[config.mk]
export PLATFORM = ihp-sg13g2
export DESIGN_NAME = reduce100_rx_flat
export DESIGN_NICKNAME = d
export VERILOG_FILES = /design/src/rtl/reduce_pkg.sv /design/src/rtl/reduce100_rx_if.sv /design/src/rtl/reduce_acc.sv /design/src/rtl/reduce100_rx.sv /design/src/flat_wrapper.sv
export SDC_FILE = /design/constraint.sdc
export NUM_CORES = 1
export LEC_CHECK = 0
export BUFFER_PORTS_ARGS = -buffer_cell sg13g2_buf_2
export CORE_MARGIN = 24
export CORE_UTILIZATION = 44
export CTS_CLUSTER_SIZE = 4
export DETAILED_ROUTE_END_ITERATION = 8
export PLACE_DENSITY = 0.64
export RECOVER_POWER = 25
export SYNTH_ARGS = -nofsm -noshare
export SYNTH_HDL_FRONTEND = slang
export SYNTH_SLANG_ARGS = --single-unit
[constraint.sdc]
create_clock -name clk -period 1.47 [get_ports clk]
set_input_delay 0.0735 -clock clk [delete_from_list [all_inputs] [get_ports clk]]
set_output_delay 0.0735 -clock clk [all_outputs]
set_load 0.03 [all_outputs]
[src/rtl/reduce_pkg.sv]
// Shared definitions for the reduce100_rx serial reduction receiver.
// Holds the receive FSM state encoding, the default frame length and the
// helper that sizes the bit counter so it can hold every value 0..NBITS.
package reduce_pkg;

   localparam int NBITS_DEFAULT = 100;

   typedef enum logic [1:0] {
      IDLE   = 2'd0,
      DATA   = 2'd1,
      PARITY = 2'd2,
      HOLD   = 2'd3
   } state_t;

   // Bit counter width: wide enough to hold NBITS itself.
   function automatic int cntWidth(input int nbits);
      return $clog2(nbits + 1);
   endfunction

endpackage

[src/rtl/reduce100_rx_if.sv]
// Bus bundle for reduce100_rx.
// Input side : in_valid/in_bit from the producer, in_ready back to it.
// Output side: out_valid with out_and/out_or/out_xor/parity_err to the
//              consumer, out_ready back from it; err_count and busy are status.
// The slave modport is the receiver's view, master is the environment's.
interface reduce100_rx_if #(
   parameter int ERR_W = 8
);

   logic             in_valid;
   logic             in_bit;
   logic             in_ready;
   logic             out_valid;
   logic             out_ready;
   logic             out_and;
   logic             out_or;
   logic             out_xor;
   logic             parity_err;
   logic [ERR_W-1:0] err_count;
   logic             busy;

   modport slave (
      input  in_valid, in_bit, out_ready,
      output in_ready, out_valid, out_and, out_or, out_xor,
             parity_err, err_count, busy
   );

   modport master (
      output in_valid, in_bit, out_ready,
      input  in_ready, out_valid, out_and, out_or, out_xor,
             parity_err, err_count, busy
   );

endinterface

[src/rtl/reduce_acc.sv]
// Running AND/OR/XOR accumulator for one serial frame.
// Ports: clk, areset (async, active-high), load_i (start a new frame with
// bit_i), update_i (fold bit_i into the running values), bit_i, and the
// three running reductions and_o, or_o, xor_o.
module reduce_acc (
   input  logic clk,
   input  logic areset,
   input  logic load_i,
   input  logic update_i,
   input  logic bit_i,
   output logic and_o,
   output logic or_o,
   output logic xor_o
);

   logic and_q, or_q, xor_q;

   // The first bit of a frame seeds all three reductions directly; later
   // bits are folded in. Load wins so a new frame never inherits old state.
   always_ff @(posedge clk or posedge areset) begin
      if (areset) begin
         and_q <= 1'b0;
         or_q  <= 1'b0;
         xor_q <= 1'b0;
      end else if (load_i) begin
         and_q <= bit_i;
         or_q  <= bit_i;
         xor_q <= bit_i;
      end else if (update_i) begin
         and_q <= and_q & bit_i;
         or_q  <= or_q  | bit_i;
         xor_q <= xor_q ^ bit_i;
      end
   end

   assign and_o = and_q;
   assign or_o  = or_q;
   assign xor_o = xor_q;

endmodule

[src/rtl/reduce100_rx.sv]
// Serial frame receiver: takes NBITS data bits (bit 0 first) followed by
// one even-parity bit, and presents the AND/OR/XOR of the data bits plus a
// parity error flag through a valid/ready output handshake.
// Ports: clk, areset (async, active-high), bus (reduce100_rx_if.slave)
// carrying the input handshake, result handshake, err_count and busy.
module reduce100_rx
   import reduce_pkg::*;
#(
   parameter int NBITS = NBITS_DEFAULT,
   parameter int ERR_W = 8
) (
   input  logic              clk,
   input  logic              areset,
   reduce100_rx_if.slave     bus
);

   localparam int             CW      = cntWidth(NBITS);
   localparam logic [CW-1:0]  LAST    = CW'(NBITS - 1);
   localparam logic [ERR_W-1:0] ERR_MAX = '1;

   state_t           state_q, state_d;
   logic [CW-1:0]    count_q, count_d;
   logic             inReady;
   logic             xfer;
   logic             accLoad, accUpdate, capture;
   logic             accAnd, accOr, accXor;
   logic             parityBad;
   logic             outAnd_q, outOr_q, outXor_q, parityErr_q;
   logic [ERR_W-1:0] errCount_q;

   assign inReady   = (state_q != HOLD);
   assign xfer      = bus.in_valid && inReady;
   assign parityBad = bus.in_bit ^ accXor;

   reduce_acc u_acc (
      .clk      (clk),
      .areset   (areset),
      .load_i   (accLoad),
      .update_i (accUpdate),
      .bit_i    (bus.in_bit),
      .and_o    (accAnd),
      .or_o     (accOr),
      .xor_o    (accXor)
   );

   // State and bit counter registers.
   always_ff @(posedge clk or posedge areset) begin
      if (areset) begin
         state_q <= IDLE;
         count_q <= '0;
      end else begin
         state_q <= state_d;
         count_q <= count_d;
      end
   end

   // Next-state logic. Every step only advances on an accepted bit, so an
   // idle input simply freezes the frame in place. HOLD ignores the input
   // entirely and waits for the consumer to take the result.
   always_comb begin
      state_d   = state_q;
      count_d   = count_q;
      accLoad   = 1'b0;
      accUpdate = 1'b0;
      capture   = 1'b0;
      case (state_q)
         IDLE: begin
            if (xfer) begin
               accLoad = 1'b1;
               count_d = CW'(1);
               state_d = DATA;
            end
         end
         DATA: begin
            if (xfer) begin
               accUpdate = 1'b1;
               count_d   = count_q + 1'b1;
               if (count_q == LAST) begin
                  state_d = PARITY;
               end
            end
         end
         PARITY: begin
            if (xfer) begin
               capture = 1'b1;
               state_d = HOLD;
            end
         end
         HOLD: begin
            if (bus.out_ready) begin
               state_d = IDLE;
            end
         end
         default: begin
            state_d = IDLE;
         end
      endcase
   end

   // Result registers only change when a parity bit is accepted, so the
   // last result stays visible after the handshake until the next frame
   // completes. The error counter sticks at its maximum instead of wrapping.
   always_ff @(posedge clk or posedge areset) begin
      if (areset) begin
         outAnd_q    <= 1'b0;
         outOr_q     <= 1'b0;
         outXor_q    <= 1'b0;
         parityErr_q <= 1'b0;
         errCount_q  <= '0;
      end else if (capture) begin
         outAnd_q    <= accAnd;
         outOr_q     <= accOr;
         outXor_q    <= accXor;
         parityErr_q <= parityBad;
         if (parityBad && (errCount_q != ERR_MAX)) begin
            errCount_q <= errCount_q + 1'b1;
         end
      end
   end

   assign bus.in_ready   = inReady;
   assign bus.out_valid  = (state_q == HOLD);
   assign bus.busy       = (state_q == DATA) || (state_q == PARITY);
   assign bus.out_and    = outAnd_q;
   assign bus.out_or     = outOr_q;
   assign bus.out_xor    = outXor_q;
   assign bus.parity_err = parityErr_q;
   assign bus.err_count  = errCount_q;

endmodule

[src/flat_wrapper.sv]
// flat-port wrapper written by rule: the top's interface ports become plain ports
module reduce100_rx_flat import reduce_pkg::*;
#(
   parameter int NBITS = NBITS_DEFAULT,
   parameter int ERR_W = 8
)
  (clk, areset, bus_in_valid, bus_in_bit, bus_out_ready, bus_in_ready, bus_out_valid, bus_out_and, bus_out_or, bus_out_xor, bus_parity_err, bus_err_count, bus_busy);
  reduce100_rx_if #(.ERR_W(ERR_W)) bus_i ();
  input  logic clk;
  input  logic areset;
  input wire logic [$bits(bus_i.in_valid)-1:0] bus_in_valid;
  input wire logic [$bits(bus_i.in_bit)-1:0] bus_in_bit;
  input wire logic [$bits(bus_i.out_ready)-1:0] bus_out_ready;
  output wire logic [$bits(bus_i.in_ready)-1:0] bus_in_ready;
  output wire logic [$bits(bus_i.out_valid)-1:0] bus_out_valid;
  output wire logic [$bits(bus_i.out_and)-1:0] bus_out_and;
  output wire logic [$bits(bus_i.out_or)-1:0] bus_out_or;
  output wire logic [$bits(bus_i.out_xor)-1:0] bus_out_xor;
  output wire logic [$bits(bus_i.parity_err)-1:0] bus_parity_err;
  output wire logic [$bits(bus_i.err_count)-1:0] bus_err_count;
  output wire logic [$bits(bus_i.busy)-1:0] bus_busy;
  assign bus_i.in_valid = bus_in_valid;
  assign bus_i.in_bit = bus_in_bit;
  assign bus_i.out_ready = bus_out_ready;
  assign bus_in_ready = bus_i.in_ready;
  assign bus_out_valid = bus_i.out_valid;
  assign bus_out_and = bus_i.out_and;
  assign bus_out_or = bus_i.out_or;
  assign bus_out_xor = bus_i.out_xor;
  assign bus_parity_err = bus_i.parity_err;
  assign bus_err_count = bus_i.err_count;
  assign bus_busy = bus_i.busy;
  reduce100_rx #(.NBITS(NBITS), .ERR_W(ERR_W)) u_core (.clk(clk), .areset(areset), .bus(bus_i));
endmodule
==> qor.log, run 1 <==
[cts] clock latency reported for the late side of the worst-skew pair 210 ps
[die] initial core utilization 0.4792
[final_layout] post-layout instance count excluding filler cells 148
[cts] CTS tree built
[final_layout] number of filler cells placed in the layout 265
[cts] number of buffers created by CTS 5
[pwr] peak ir drop on the vdd network 0.005249 V
[min_path] Hold Crit Class primary input to register
[global_route] wire length of the first global-routing pass 5.608 mm
[synthesis] cells taking the most area after synthesis dfrbpq_1 (55%), nand2_1 (6.5%), a21oi_1 (5.5%), mux2_1 (4.3%), o21ai_1 (3.8%)
[final_layout] proportion of layout cells with a drive suffix above 1 0.1959
[die] Die Y 117.6 um
[cts] cell at the root of the clock tree buf_2
[cts] Post-CTS Setup Inserts 0
[final_layout] Register Area 0.001176 mm^2
[synthesis] area share of the largest cell type after synthesis 0.5524
[global_route] total gr overflow 0
[final_layout] final standard cell area without fillers 0.002368 mm^2
[route] Detail Route Antenna Nets 0
[synthesis] commonest cells in the netlist dfrbpq_1 (24), nand2_1 (19), a21oi_1 (13)
[run_status] run status finished clean
[sta] final cycle utilization of the critical path 0.7695
[final_layout] layout overhead on the synthesized area 11.25%
[die] Taps Inserted 0
[setup_path] crit path launch type register
[cts] maximum buffer depth of the clock tree 2
[route] initial drt markers 55
[sta] worst clock skew on the final layout 8.523 ps
[die] IO Pins 20
[sta] post-layout min period 1131 ps
[synthesis] Seq/Total Area, Yosys 0.5524
[synthesis] post-synth design cell area 0.002128 mm^2
[synthesis] cell taking the most area after synthesis dfrbpq_1
[route] routed via count divided by cell count 6.250
[cts] post-cts repair resize count 0
[final_layout] final layout net count 155
[sta] Max transition margin 0.9076
[setup_path] required time worst endpoint 1560 ps
[route] via total after detailed routing 925
[setup_path] launch point of the worst reg-to-reg path u_core.state_q[1]
[sta] Finish-stage setup viols 0
[synthesis] total of flip-flops plus latches after synthesis 24
[min_path] worst hold path startpoint bus_in_valid
[placed_design] Area after DPL 0.002322 mm^2
[setup_path] kind of capture point of the worst setup path register
[sta] Final Hold Fails 0
[cts] clock-pin slew of the registers on the worst-case setup and hold paths 70 ps
[route] Routed wire per std cell 23.90 um
[cts] H-Tree Level Count 2
[synthesis] number of standard cells after synthesis 120
[sta] Pins Over Slew Limit 0
[die] standard-cell row count 17
[sta] upper clock frequency limit 884.1 MHz
[sta] number of max-fanout violations in the final report 0
[pwr] pwr dens 812.1 mW/mm^2
[pwr] Leak Pwr 137.8 nW
[global_route] pin count of the biggest net entering global routing 9
[setup_path] setup slack of the most critical reg-to-reg path 340 ps
[die] core area 0.004442 mm^2
[synthesis] number of warning messages in the yosys log 1
[synthesis] Mapped Nets 125
[route] routed wire length 3.537 mm
[final_layout] area of the multi-input gates 890.9 um^2
[sta] slew at the pin closest to its max-slew limit 231.6 ps
[final_layout] antenna diode count 0
[flow_run] max-cap viol count 0
[cts] total of hold buffers inserted after clock tree synthesis 0
[global_route] number of global-route vias before repair 903
[synthesis] cell with the most instances after synthesis dfrbpq_1
[setup_path] Arrival @ worst endpoint 1220 ps
[placed_design] Port-buffer cells 19
[setup_path] critical path class register to register
[setup_path] beginning of the critical path u_core.state_q[1]
[synthesis] most common flop cell mapped by yosys dfrbpq_1
[die] die span in x 117.6 um
[cts] clock sink count 24
[placed_design] routability congestion estimate 0.4896
[route] total iterations of the first detailed-routing run 4
[placed_design] placed instance count 143
[sta] unrepaired setup endpoints after global routing false
[sta] sum of negative setup slack 0 ps
[die] overall die area 0.01382 mm^2
[global_route] number of antenna violations at the first check in global routing 0
[route] DRC violation count after routing 0
[synthesis] Avg Cell Area, Syn 17.74 um^2
[setup_path] CP max FO 8
[global_route] gr usage total 0.03718
[sta] hold slack 84.06 ps
[placed_design] placed wire-length estimate after detailed placement 2.673 mm
[synthesis] Yosys cell types 28
[area by class of cell]
type                            instances  area share
Clock buffer                            5     0.01916
Multi-Input combinational cell         87      0.3762
Sequential cell                        24      0.4966
Timing Repair Buffer                   26     0.09425
Inverter                                6     0.01379
[power by group]
part / internal, W / switching, W
Clock: 0.0000682 / 0.000132
Sequential: 0.00109 / 0.000108
Combinational: 0.000206 / 0.000314
[critical path, stage by stage, from the launching register on]
cell      delay, ps
dfrbpq_1        270
nand3b_1        210
nor3_2          190
and3_1          180
mux2_1          160
[placed cells by master (no fill, tap or decap), drive strengths merged, types with 2 or more instances in the layout]
| cell type | n |
|---|---|
| or2 | 4 |
| and3 | 2 |
| inv | 6 |
| nor3 | 5 |
| nand4 | 3 |
| nor4 | 3 |
| dfrbpq | 24 |
| buf | 31 |
| nand3 | 3 |
| nor2 | 6 |
| o21ai | 9 |
| nand2 | 19 |
| a21o | 2 |
| a21oi | 13 |
| and4 | 3 |
| mux2 | 7 |
[cells by family (layout without fill, tap and decap cells)]
family | after synthesis | after routing | share of synthesized area
and+or+nand+nor | 52 | 52 | 0.2259
AOI/OAI and AO/OA | 26 | 26 | 0.1176
DFF | 24 | 24 | 0.5524
buffers and inverters | 9 | 37 | 0.02899
muxes | 7 | 7 | 0.06138
xor gates and xnor gates | 2 | 2 | 0.01364
[worst paths after layout]
check                                                to  cells past startpoint
worst max-delay path            u_core.bus.err_count[6]                      4
worst min register to register        u_core.u_acc.or_o                      2
max in group asynchronous       u_core.bus.err_count[6]                      3
worst min-delay path                  u_core.state_q[0]                      3
worst max register to register  u_core.bus.err_count[6]                      4
min in group asynchronous       u_core.bus.err_count[5]                      2
[sequential cells by signal, indices dropped and copies added (netlist names)]
name and cells:
u_core.bus.err_count 8, u_core.bus.out_and 1, u_core.bus.out_or 1, u_core.bus.out_xor 1, u_core.bus.parity_err 1, u_core.count_q 7
u_core.state_q 2, u_core.u_acc.and_o 1, u_core.u_acc.or_o 1, u_core.u_acc.xor_o 1
[routing by layer]
metal	track usage	up-vias	routed length, um
Metal1	-	499	-
Metal2	0.09966	410	2056
Metal3	0.05444	16	1427
Metal4	0	0	53
Metal5	0	-	0
[per-stage QoR]
stage | power [W] | worst slack, ps | utilization
floorplan | 0.001575 | 434.7 | -
global placement | 0.001727 | 396.4 | 0.5229
detailed placement | 0.001746 | 364.5 | 0.5229
CTS | 0.001936 | 336.0 | 0.5331
global route | 0.002036 | 217.6 | 0.5331
finish | 0.001923 | 338.9 | 0.5331
No activity file was read; power rests on OpenSTA's default activity.
==> run 2: changes to the inputs <==
--- a/config.mk
+++ b/config.mk
@@ -10,7 +10,7 @@
 export CORE_UTILIZATION = 44
 export CTS_CLUSTER_SIZE = 4
 export DETAILED_ROUTE_END_ITERATION = 8
-export PLACE_DENSITY = 0.64
+export PLACE_DENSITY = 0.66
 export RECOVER_POWER = 25
 export SYNTH_ARGS = -nofsm -noshare
 export SYNTH_HDL_FRONTEND = slang
==> constraint.sdc (replaced) <==
create_clock -name clk -period 1 [get_ports clk]
set_input_delay 0.05 -clock clk [delete_from_list [all_inputs] [get_ports clk]]
set_output_delay 0.05 -clock clk [all_outputs]
set_load 0.03 [all_outputs]
==> run 2 against run 1 <==
Setup slack got worse by 280 ps. Routed wire length rose by 7.1%. Non-clock buffer count is 13 higher. Clock-buffer cell count up 3. First-iteration DRC count is 55% higher. Clock power grew 66%. Power grew 52%. Critical path type unchanged. Core utilization up 3.3 points. Highest routed layer unchanged.
==> qor.log, run 2 (synthesis results as in run 1) <==
[sta] number of max-fanout violations in the final report 0 [unchanged]
[pwr] Leak Pwr 132.0 nW [was 137.8 nW]
[sta] worst clock skew on the final layout 10.86 ps [was 8.523 ps]
[route] routed wire length 3.787 mm [was 3.537 mm]
[cts] clock-pin slew of the registers on the worst-case setup and hold paths 80 ps [was 70 ps]
[sta] sum of negative setup slack 0 ps [unchanged]
[die] initial core utilization 0.4792 [unchanged]
[sta] post-layout min period 940.1 ps [was 1131 ps]
[setup_path] CP max FO 4 [was 8]
[final_layout] leading cell type in the layout, fill and taps excluded buf_2
[placed_design] routability congestion estimate 0.4970 [was 0.4896]
[placed_design] placed instance count 150 [was 143]
[min_path] worst hold path startpoint bus_in_valid [unchanged]
[sta] final cycle utilization of the critical path 0.9401 [was 0.7695]
[global_route] number of global-route vias before repair 900 [was 903]
[die] core area 0.004442 mm^2 [unchanged]
[placed_design] Port-buffer cells 19 [unchanged]
[pwr] peak ir drop on the vdd network 0.01042 V [was 0.005249 V]
[min_path] Hold Crit Class primary input to register [unchanged]
[global_route] gr usage total 0.03909 [was 0.03718]
[final_layout] final standard cell area without fillers 0.002513 mm^2 [was 0.002368 mm^2]
[setup_path] required time worst endpoint 1080 ps [was 1560 ps]
[sta] hold slack 62.68 ps [was 84.06 ps]
[setup_path] Register-to-Register Path Depth 4 [unchanged]
[cts] maximum buffer depth of the clock tree 2 [unchanged]
[final_layout] commonest non-fill, non-tap cells in the layout buf_2 (25), buf_1 (21), nand2_1 (19), dfrbpq_1 (19), a21oi_1 (13) [was buf_2 (24), dfrbpq_1 (24), nand2_1 (19), a21oi_1 (13), o21ai_1 (9)]
[cts] total of hold buffers inserted after clock tree synthesis 0 [unchanged]
[route] DRC violation count after routing 0 [unchanged]
[final_layout] flip-flop count of the largest register after layout 8 [unchanged]
[setup_path] critical path class register to register [unchanged]
[run_status] run status finished clean [unchanged]
[sta] upper clock frequency limit 1064 MHz [was 884.1 MHz]
[cts] H-Tree Level Count 2 [unchanged]
[min_path] hold worst-path end u_core.state_q[0] [unchanged]
[setup_path] kind of capture point of the worst setup path register [unchanged]
[sta] slew at the pin closest to its max-slew limit 233.1 ps [was 231.6 ps]
[sta] unrepaired setup endpoints after global routing true [was false]
[pwr] pwr dens 1160 mW/mm^2 [was 812.1 mW/mm^2]
[cts] CTS tree built [unchanged]
[route] routed via count divided by cell count 6.024 [was 6.250]
[sta] Max transition margin 0.9070 [was 0.9076]
[final_layout] antenna diode count 0 [unchanged]
[route] initial drt markers 85 [was 55]
[sta] Pins Over Slew Limit 0 [unchanged]
[setup_path] launch point of the worst reg-to-reg path u_core.bus.err_count[2] [was u_core.state_q[1]]
[setup_path] endpoint of the most critical register-to-register path u_core.bus.err_count[6] [unchanged]
[sta] Finish-stage setup viols 0 [unchanged]
[global_route] wire length of the first global-routing pass 5.918 mm [was 5.608 mm]
[setup_path] crit path launch type register [unchanged]
[die] die span in x 117.6 um [unchanged]
[setup_path] Arrival @ worst endpoint 1020 ps [was 1220 ps]
[sta] Final Hold Fails 0 [unchanged]
[die] overall die area 0.01382 mm^2 [unchanged]
[cts] cell at the root of the clock tree buf_2 [unchanged]
[die] Die Y 117.6 um [unchanged]
[setup_path] beginning of the critical path u_core.bus.err_count[2] [was u_core.state_q[1]]
[cts] number of buffers created by CTS 5 [unchanged]
[setup_path] setup slack of the most critical reg-to-reg path 60 ps [was 340 ps]
[pwr] total design power 0.002915 W [was 0.001923 W]
[global_route] total gr overflow 0 [unchanged]
[cts] clock latency reported for the late side of the worst-skew pair 200 ps [was 210 ps]
[min_path] worst hold path stage count 3 [unchanged]
[final_layout] final layout net count 168 [was 155]
[die] standard-cell row count 17 [unchanged]
[route] Routed wire per std cell 23.09 um [was 23.90 um]
[flow_run] max-cap viol count 0 [unchanged]
[die] Taps Inserted 0 [unchanged]
[global_route] number of antenna violations at the first check in global routing 0 [unchanged]
[die] IO Pins 20 [unchanged]
[cts] clock sink count 24 [unchanged]
[final_layout] layout overhead on the synthesized area 18.07% [was 11.25%]
[placed_design] Area after DPL 0.002380 mm^2 [was 0.002322 mm^2]
[final_layout] post-layout instance count excluding filler cells 164 [was 148]
[route] Detail Route Antenna Nets 0 [unchanged]
[global_route] pin count of the biggest net entering global routing 9 [unchanged]
[final_layout] proportion of layout cells with a drive suffix above 1 0.2256 [was 0.1959]
[route] via total after detailed routing 988 [was 925]
[placed_design] placed wire-length estimate after detailed placement 2.891 mm [was 2.673 mm]
[route] total iterations of the first detailed-routing run 4 [unchanged]
run 2: metal layers:
layer   wire length (um)  vias up  track usage
Metal5                 0        -            0
Metal4                44        0            0
Metal3              1432       12      0.05212
Metal2              2310      445       0.1114
Metal1                 -      531            -
run 2: worst max-delay path by stage:
stage | endpoint | depth (start not counted)
after detailed placement | u_core.bus.err_count[6] | 4
final | u_core.bus.err_count[6] | 4
after global placement | u_core.bus.err_count[6] | 4
after CTS | u_core.bus.err_count[6] | 4
after global routing | u_core.state_q[1] | 4
after floorplan | u_core.bus.err_count[6] | 5
run 2: area by class of cell:
class,instances,area (um^2)
Inverter,6,32.66
Timing Repair Buffer,39,326.6
Clock buffer,8,67.13
Fill cell,251,1929
Sequential cell,24,1185
Multi-Input combinational cell,87,901.8
run 2: through the flow:
step	utilization	setup WS, ps
finish	0.5658	59.90
global route	0.5658	-15.79
CTS	0.5511	29.83
detailed placement	0.5359	55.94
global placement	0.5359	70.75
floorplan	-	0.3155
run 2: report_power, final:
group	switching, W	total [W]	internal (W)
sequential	0.000129	0.00174	0.00161
combinational	0.000518	0.000842	0.000324
clock	0.000197	0.000331	0.000134
total	0.000845	0.00292	0.00207
run 2: what timing repair did:
action | 4_1_cts | 5_1_grt
setup endpoints to repair | 0 | 7
setup buffers | 0 | 6
gates resized for setup | 0 | 3
run 2: critical path, stage by stage, from the launching register on:
cell and delay [ps]:
dfrbpq_2 210, nand4_1 170, nor3_2 130, and3_1 160, mux2_1 160
==> run 3: changes to the inputs <==
--- a/config.mk
+++ b/config.mk
@@ -6,7 +6,7 @@
 export NUM_CORES = 1
 export LEC_CHECK = 0
 export BUFFER_PORTS_ARGS = -buffer_cell sg13g2_buf_2
-export CORE_MARGIN = 24
+export CORE_MARGIN = 17
 export CORE_UTILIZATION = 44
 export CTS_CLUSTER_SIZE = 4
 export DETAILED_ROUTE_END_ITERATION = 8
==> run 3 against run 2 <==
Flip-flop and latch count unchanged. Cell area rose by 0.22%. Global-route usage is 1.0 points higher. Highest routed layer unchanged. Largest power group unchanged.
==> qor.log, run 3 (synthesis results as in run 1) <==
[cts] cell at the root of the clock tree buf_2 [unchanged]
[sta] slew at the pin closest to its max-slew limit 245.3 ps [was 233.1 ps]
[final_layout] final layout net count 165 [was 168]
[die] die span in x 103.6 um [was 117.6 um]
[sta] upper clock frequency limit 1060 MHz [was 1064 MHz]
[route] Routed wire per std cell 21.77 um [was 23.09 um]
[sta] post-layout min period 943.3 ps [was 940.1 ps]
[cts] clock sink count 24 [unchanged]
[setup_path] Max stage delay cell, worst path dfrbpq_2 [unchanged]
[setup_path] crit path launch type register [unchanged]
[placed_design] Port-buffer cells 19 [unchanged]
[route] initial drt markers 26 [was 85]
[route] Detail Route Antenna Nets 0 [unchanged]
[final_layout] proportion of layout cells with a drive suffix above 1 0.2422 [was 0.2256]
[final_layout] flip-flop count of the largest register after layout 8 [unchanged]
[sta] Finish-stage setup viols 0 [unchanged]
[route] DRC violation count after routing 0 [unchanged]
[pwr] pwr dens 1175 mW/mm^2 [was 1160 mW/mm^2]
[run_status] run status finished clean [unchanged]
[placed_design] routability congestion estimate 0.4517 [was 0.4970]
[route] routed via count divided by cell count 5.783 [was 6.024]
[global_route] number of global-route vias before repair 914 [was 900]
[route] routed wire length 3.505 mm [was 3.787 mm]
[cts] total of hold buffers inserted after clock tree synthesis 0 [unchanged]
[setup_path] critical path class register to register [unchanged]
[route] Routed Metal2 length 2.097 mm [was 2.310 mm]
[sta] number of max-fanout violations in the final report 0 [unchanged]
[setup_path] Register-to-Register Path Depth 4 [unchanged]
[global_route] gr usage total 0.04913 [was 0.03909]
[pwr] Leak Pwr 132.6 nW [was 132.0 nW]
[cts] H-Tree Level Count 2 [unchanged]
[min_path] Hold Crit Class primary input to register [unchanged]
[cts] clock latency reported for the late side of the worst-skew pair 200 ps [about the same]
[final_layout] commonest non-fill, non-tap cells in the layout buf_2 (25), nand2_1 (19), dfrbpq_1 (18), buf_1 (17), a21oi_1 (13) [was buf_2 (25), buf_1 (21), nand2_1 (19), dfrbpq_1 (19), a21oi_1 (13)]
[placed_design] pre-CTS worst setup slack 65.15 ps [was 55.94 ps]
[placed_design] placed wire-length estimate after detailed placement 2.642 mm [was 2.891 mm]
[final_layout] area of the multi-input gates 901.8 um^2 [unchanged]
[setup_path] Buf/Inv on CP 0 [unchanged]
[sta] final cycle utilization of the critical path 0.9433 [was 0.9401]
[route] via total after detailed routing 931 [was 988]
[sta] unrepaired setup endpoints after global routing true [unchanged]
[final_layout] Util after Layout 0.5670 [was 0.5658]
[setup_path] required time worst endpoint 1090 ps [was 1080 ps]
[global_route] pin count of the biggest net entering global routing 9 [unchanged]
[sta] Final Hold Fails 0 [unchanged]
[die] Taps Inserted 0 [unchanged]
[global_route] wire length of the first global-routing pass 5.810 mm [was 5.918 mm]
[die] standard-cell row count 17 [unchanged]
[setup_path] setup slack of the most critical reg-to-reg path 60 ps [about the same]
[cts] number of buffers created by CTS 5 [unchanged]
[final_layout] number of filler cells placed in the layout 244 [was 251]
[cts] clock-pin slew of the registers on the worst-case setup and hold paths 80 ps [about the same]
[final_layout] layout overhead on the synthesized area 18.33% [was 18.07%]
[sta] worst clock skew on the final layout 10.17 ps [was 10.86 ps]
[min_path] worst hold path stage count 3 [unchanged]
[setup_path] Arrival @ worst endpoint 1030 ps [was 1020 ps]
[setup_path] cell breakdown of the critical path nand4_1 > nor3_2 > and3_1 > mux2_1 [unchanged]
[setup_path] kind of capture point of the worst setup path register [unchanged]
[route] routed length on Metal4 26 um [was 44 um]
[die] core area 0.004442 mm^2 [unchanged]
[die] Die Y 103.6 um [was 117.6 um]
[setup_path] depth of the critical timing path with buffers and inverters included 4 [unchanged]
[setup_path] CP max FO 4 [unchanged]
[setup_path] top cell family by delay on the critical path simple AND/OR/NAND/NOR gates [unchanged]
[sta] Pins Over Slew Limit 0 [unchanged]
[die] IO Pins 20 [unchanged]
[die] overall die area 0.01072 mm^2 [was 0.01382 mm^2]
[final_layout] antenna diode count 0 [unchanged]
[setup_path] highest cell delay on the worst timing path 220 ps [was 210 ps]
[global_route] total gr overflow 0 [unchanged]
[global_route] number of antenna violations at the first check in global routing 0 [unchanged]
[sta] smallest setup slack after layout 56.74 ps [was 59.90 ps]
[flow_run] max-cap viol count 0 [unchanged]
[pwr] peak ir drop on the vdd network 0.003448 V [was 0.01042 V]
[cts] maximum buffer depth of the clock tree 2 [unchanged]
[sta] Max transition margin 0.9022 [was 0.9070]
[cts] CTS tree built [unchanged]
[route] Metal3 Wirelength 1.380 mm [was 1.432 mm]
[route] total iterations of the first detailed-routing run 4 [unchanged]
[sta] sum of negative setup slack 0 ps [unchanged]
[die] initial core utilization 0.4792 [unchanged]
[final_layout] leading cell type in the layout, fill and taps excluded buf_2 [unchanged]
[final_layout] Register Area 0.001187 mm^2 [was 0.001185 mm^2]
[run 3: cell types whose count changed in the layout (fill, tap and decap cells not counted), sizes merged]
| cell | change |
|---|---|
| buf | -3 |
[run 3: power by group]
| part | internal, W | switching [W] | total (W) |
|---|---|---|---|
| clock | 0.000134 | 0.000202 | 0.000336 |
| combinational | 0.000368 | 0.000510 | 0.000878 |
| sequential | 0.00162 | 0.000129 | 0.00175 |
[run 3: what timing repair did]
item	4_1_cts	5_1_grt
endpoints found under the setup margin	0	11
setup buffers	0	4
resized for setup	0	7
[run 3: per-stage QoR]
stage                     total power [W]  cells  instance area (um^2)  hold slack (ps)
after floorplan                  0.002318    120                  2134            162.0
after global placement           0.002575    149                  2388            266.3
after detailed placement         0.002601    149                  2388            269.3
after CTS                        0.002925    157                  2455            39.27
after global routing             0.003134    161                  2518            26.55
final                            0.002960    161                  2518            52.87
[run 3: path summary, 6_finish.rpt]
kind,startpoint,endpoint
worst min register to register,u_core.bus.out_and,u_core.bus.out_and
worst min-delay path,bus_in_bit,u_core.u_acc.xor_o
worst max-delay path,u_core.bus.err_count[3],u_core.bus.err_count[6]
worst max register to register,u_core.bus.err_count[3],u_core.bus.err_count[6]
max in group asynchronous,areset,u_core.bus.out_and
min in group asynchronous,areset,u_core.bus.err_count[7]
[run 3: per-layer routing]
metal   up-vias  global-route usage  part of all wire
Metal1      524                   -                 -
Metal2      401              0.1329              0.60
Metal3        6             0.07167              0.39
Metal4        0                   0            0.0074
Metal5        -                   0                 0
[run 3: final cells by class]
class | instances | area share
Clock buffer | 8 | 0.02666
Inverter | 6 | 0.01297
Timing Repair Buffer | 36 | 0.1311
Multi-Input combinational cell | 87 | 0.3581
Sequential cell | 24 | 0.4712
[run 3: worst register-to-register path: stages (launching register included)]
cell and delay [ps]:
dfrbpq_2 220, nand4_1 160, nor3_2 140, and3_1 160, mux2_1 160
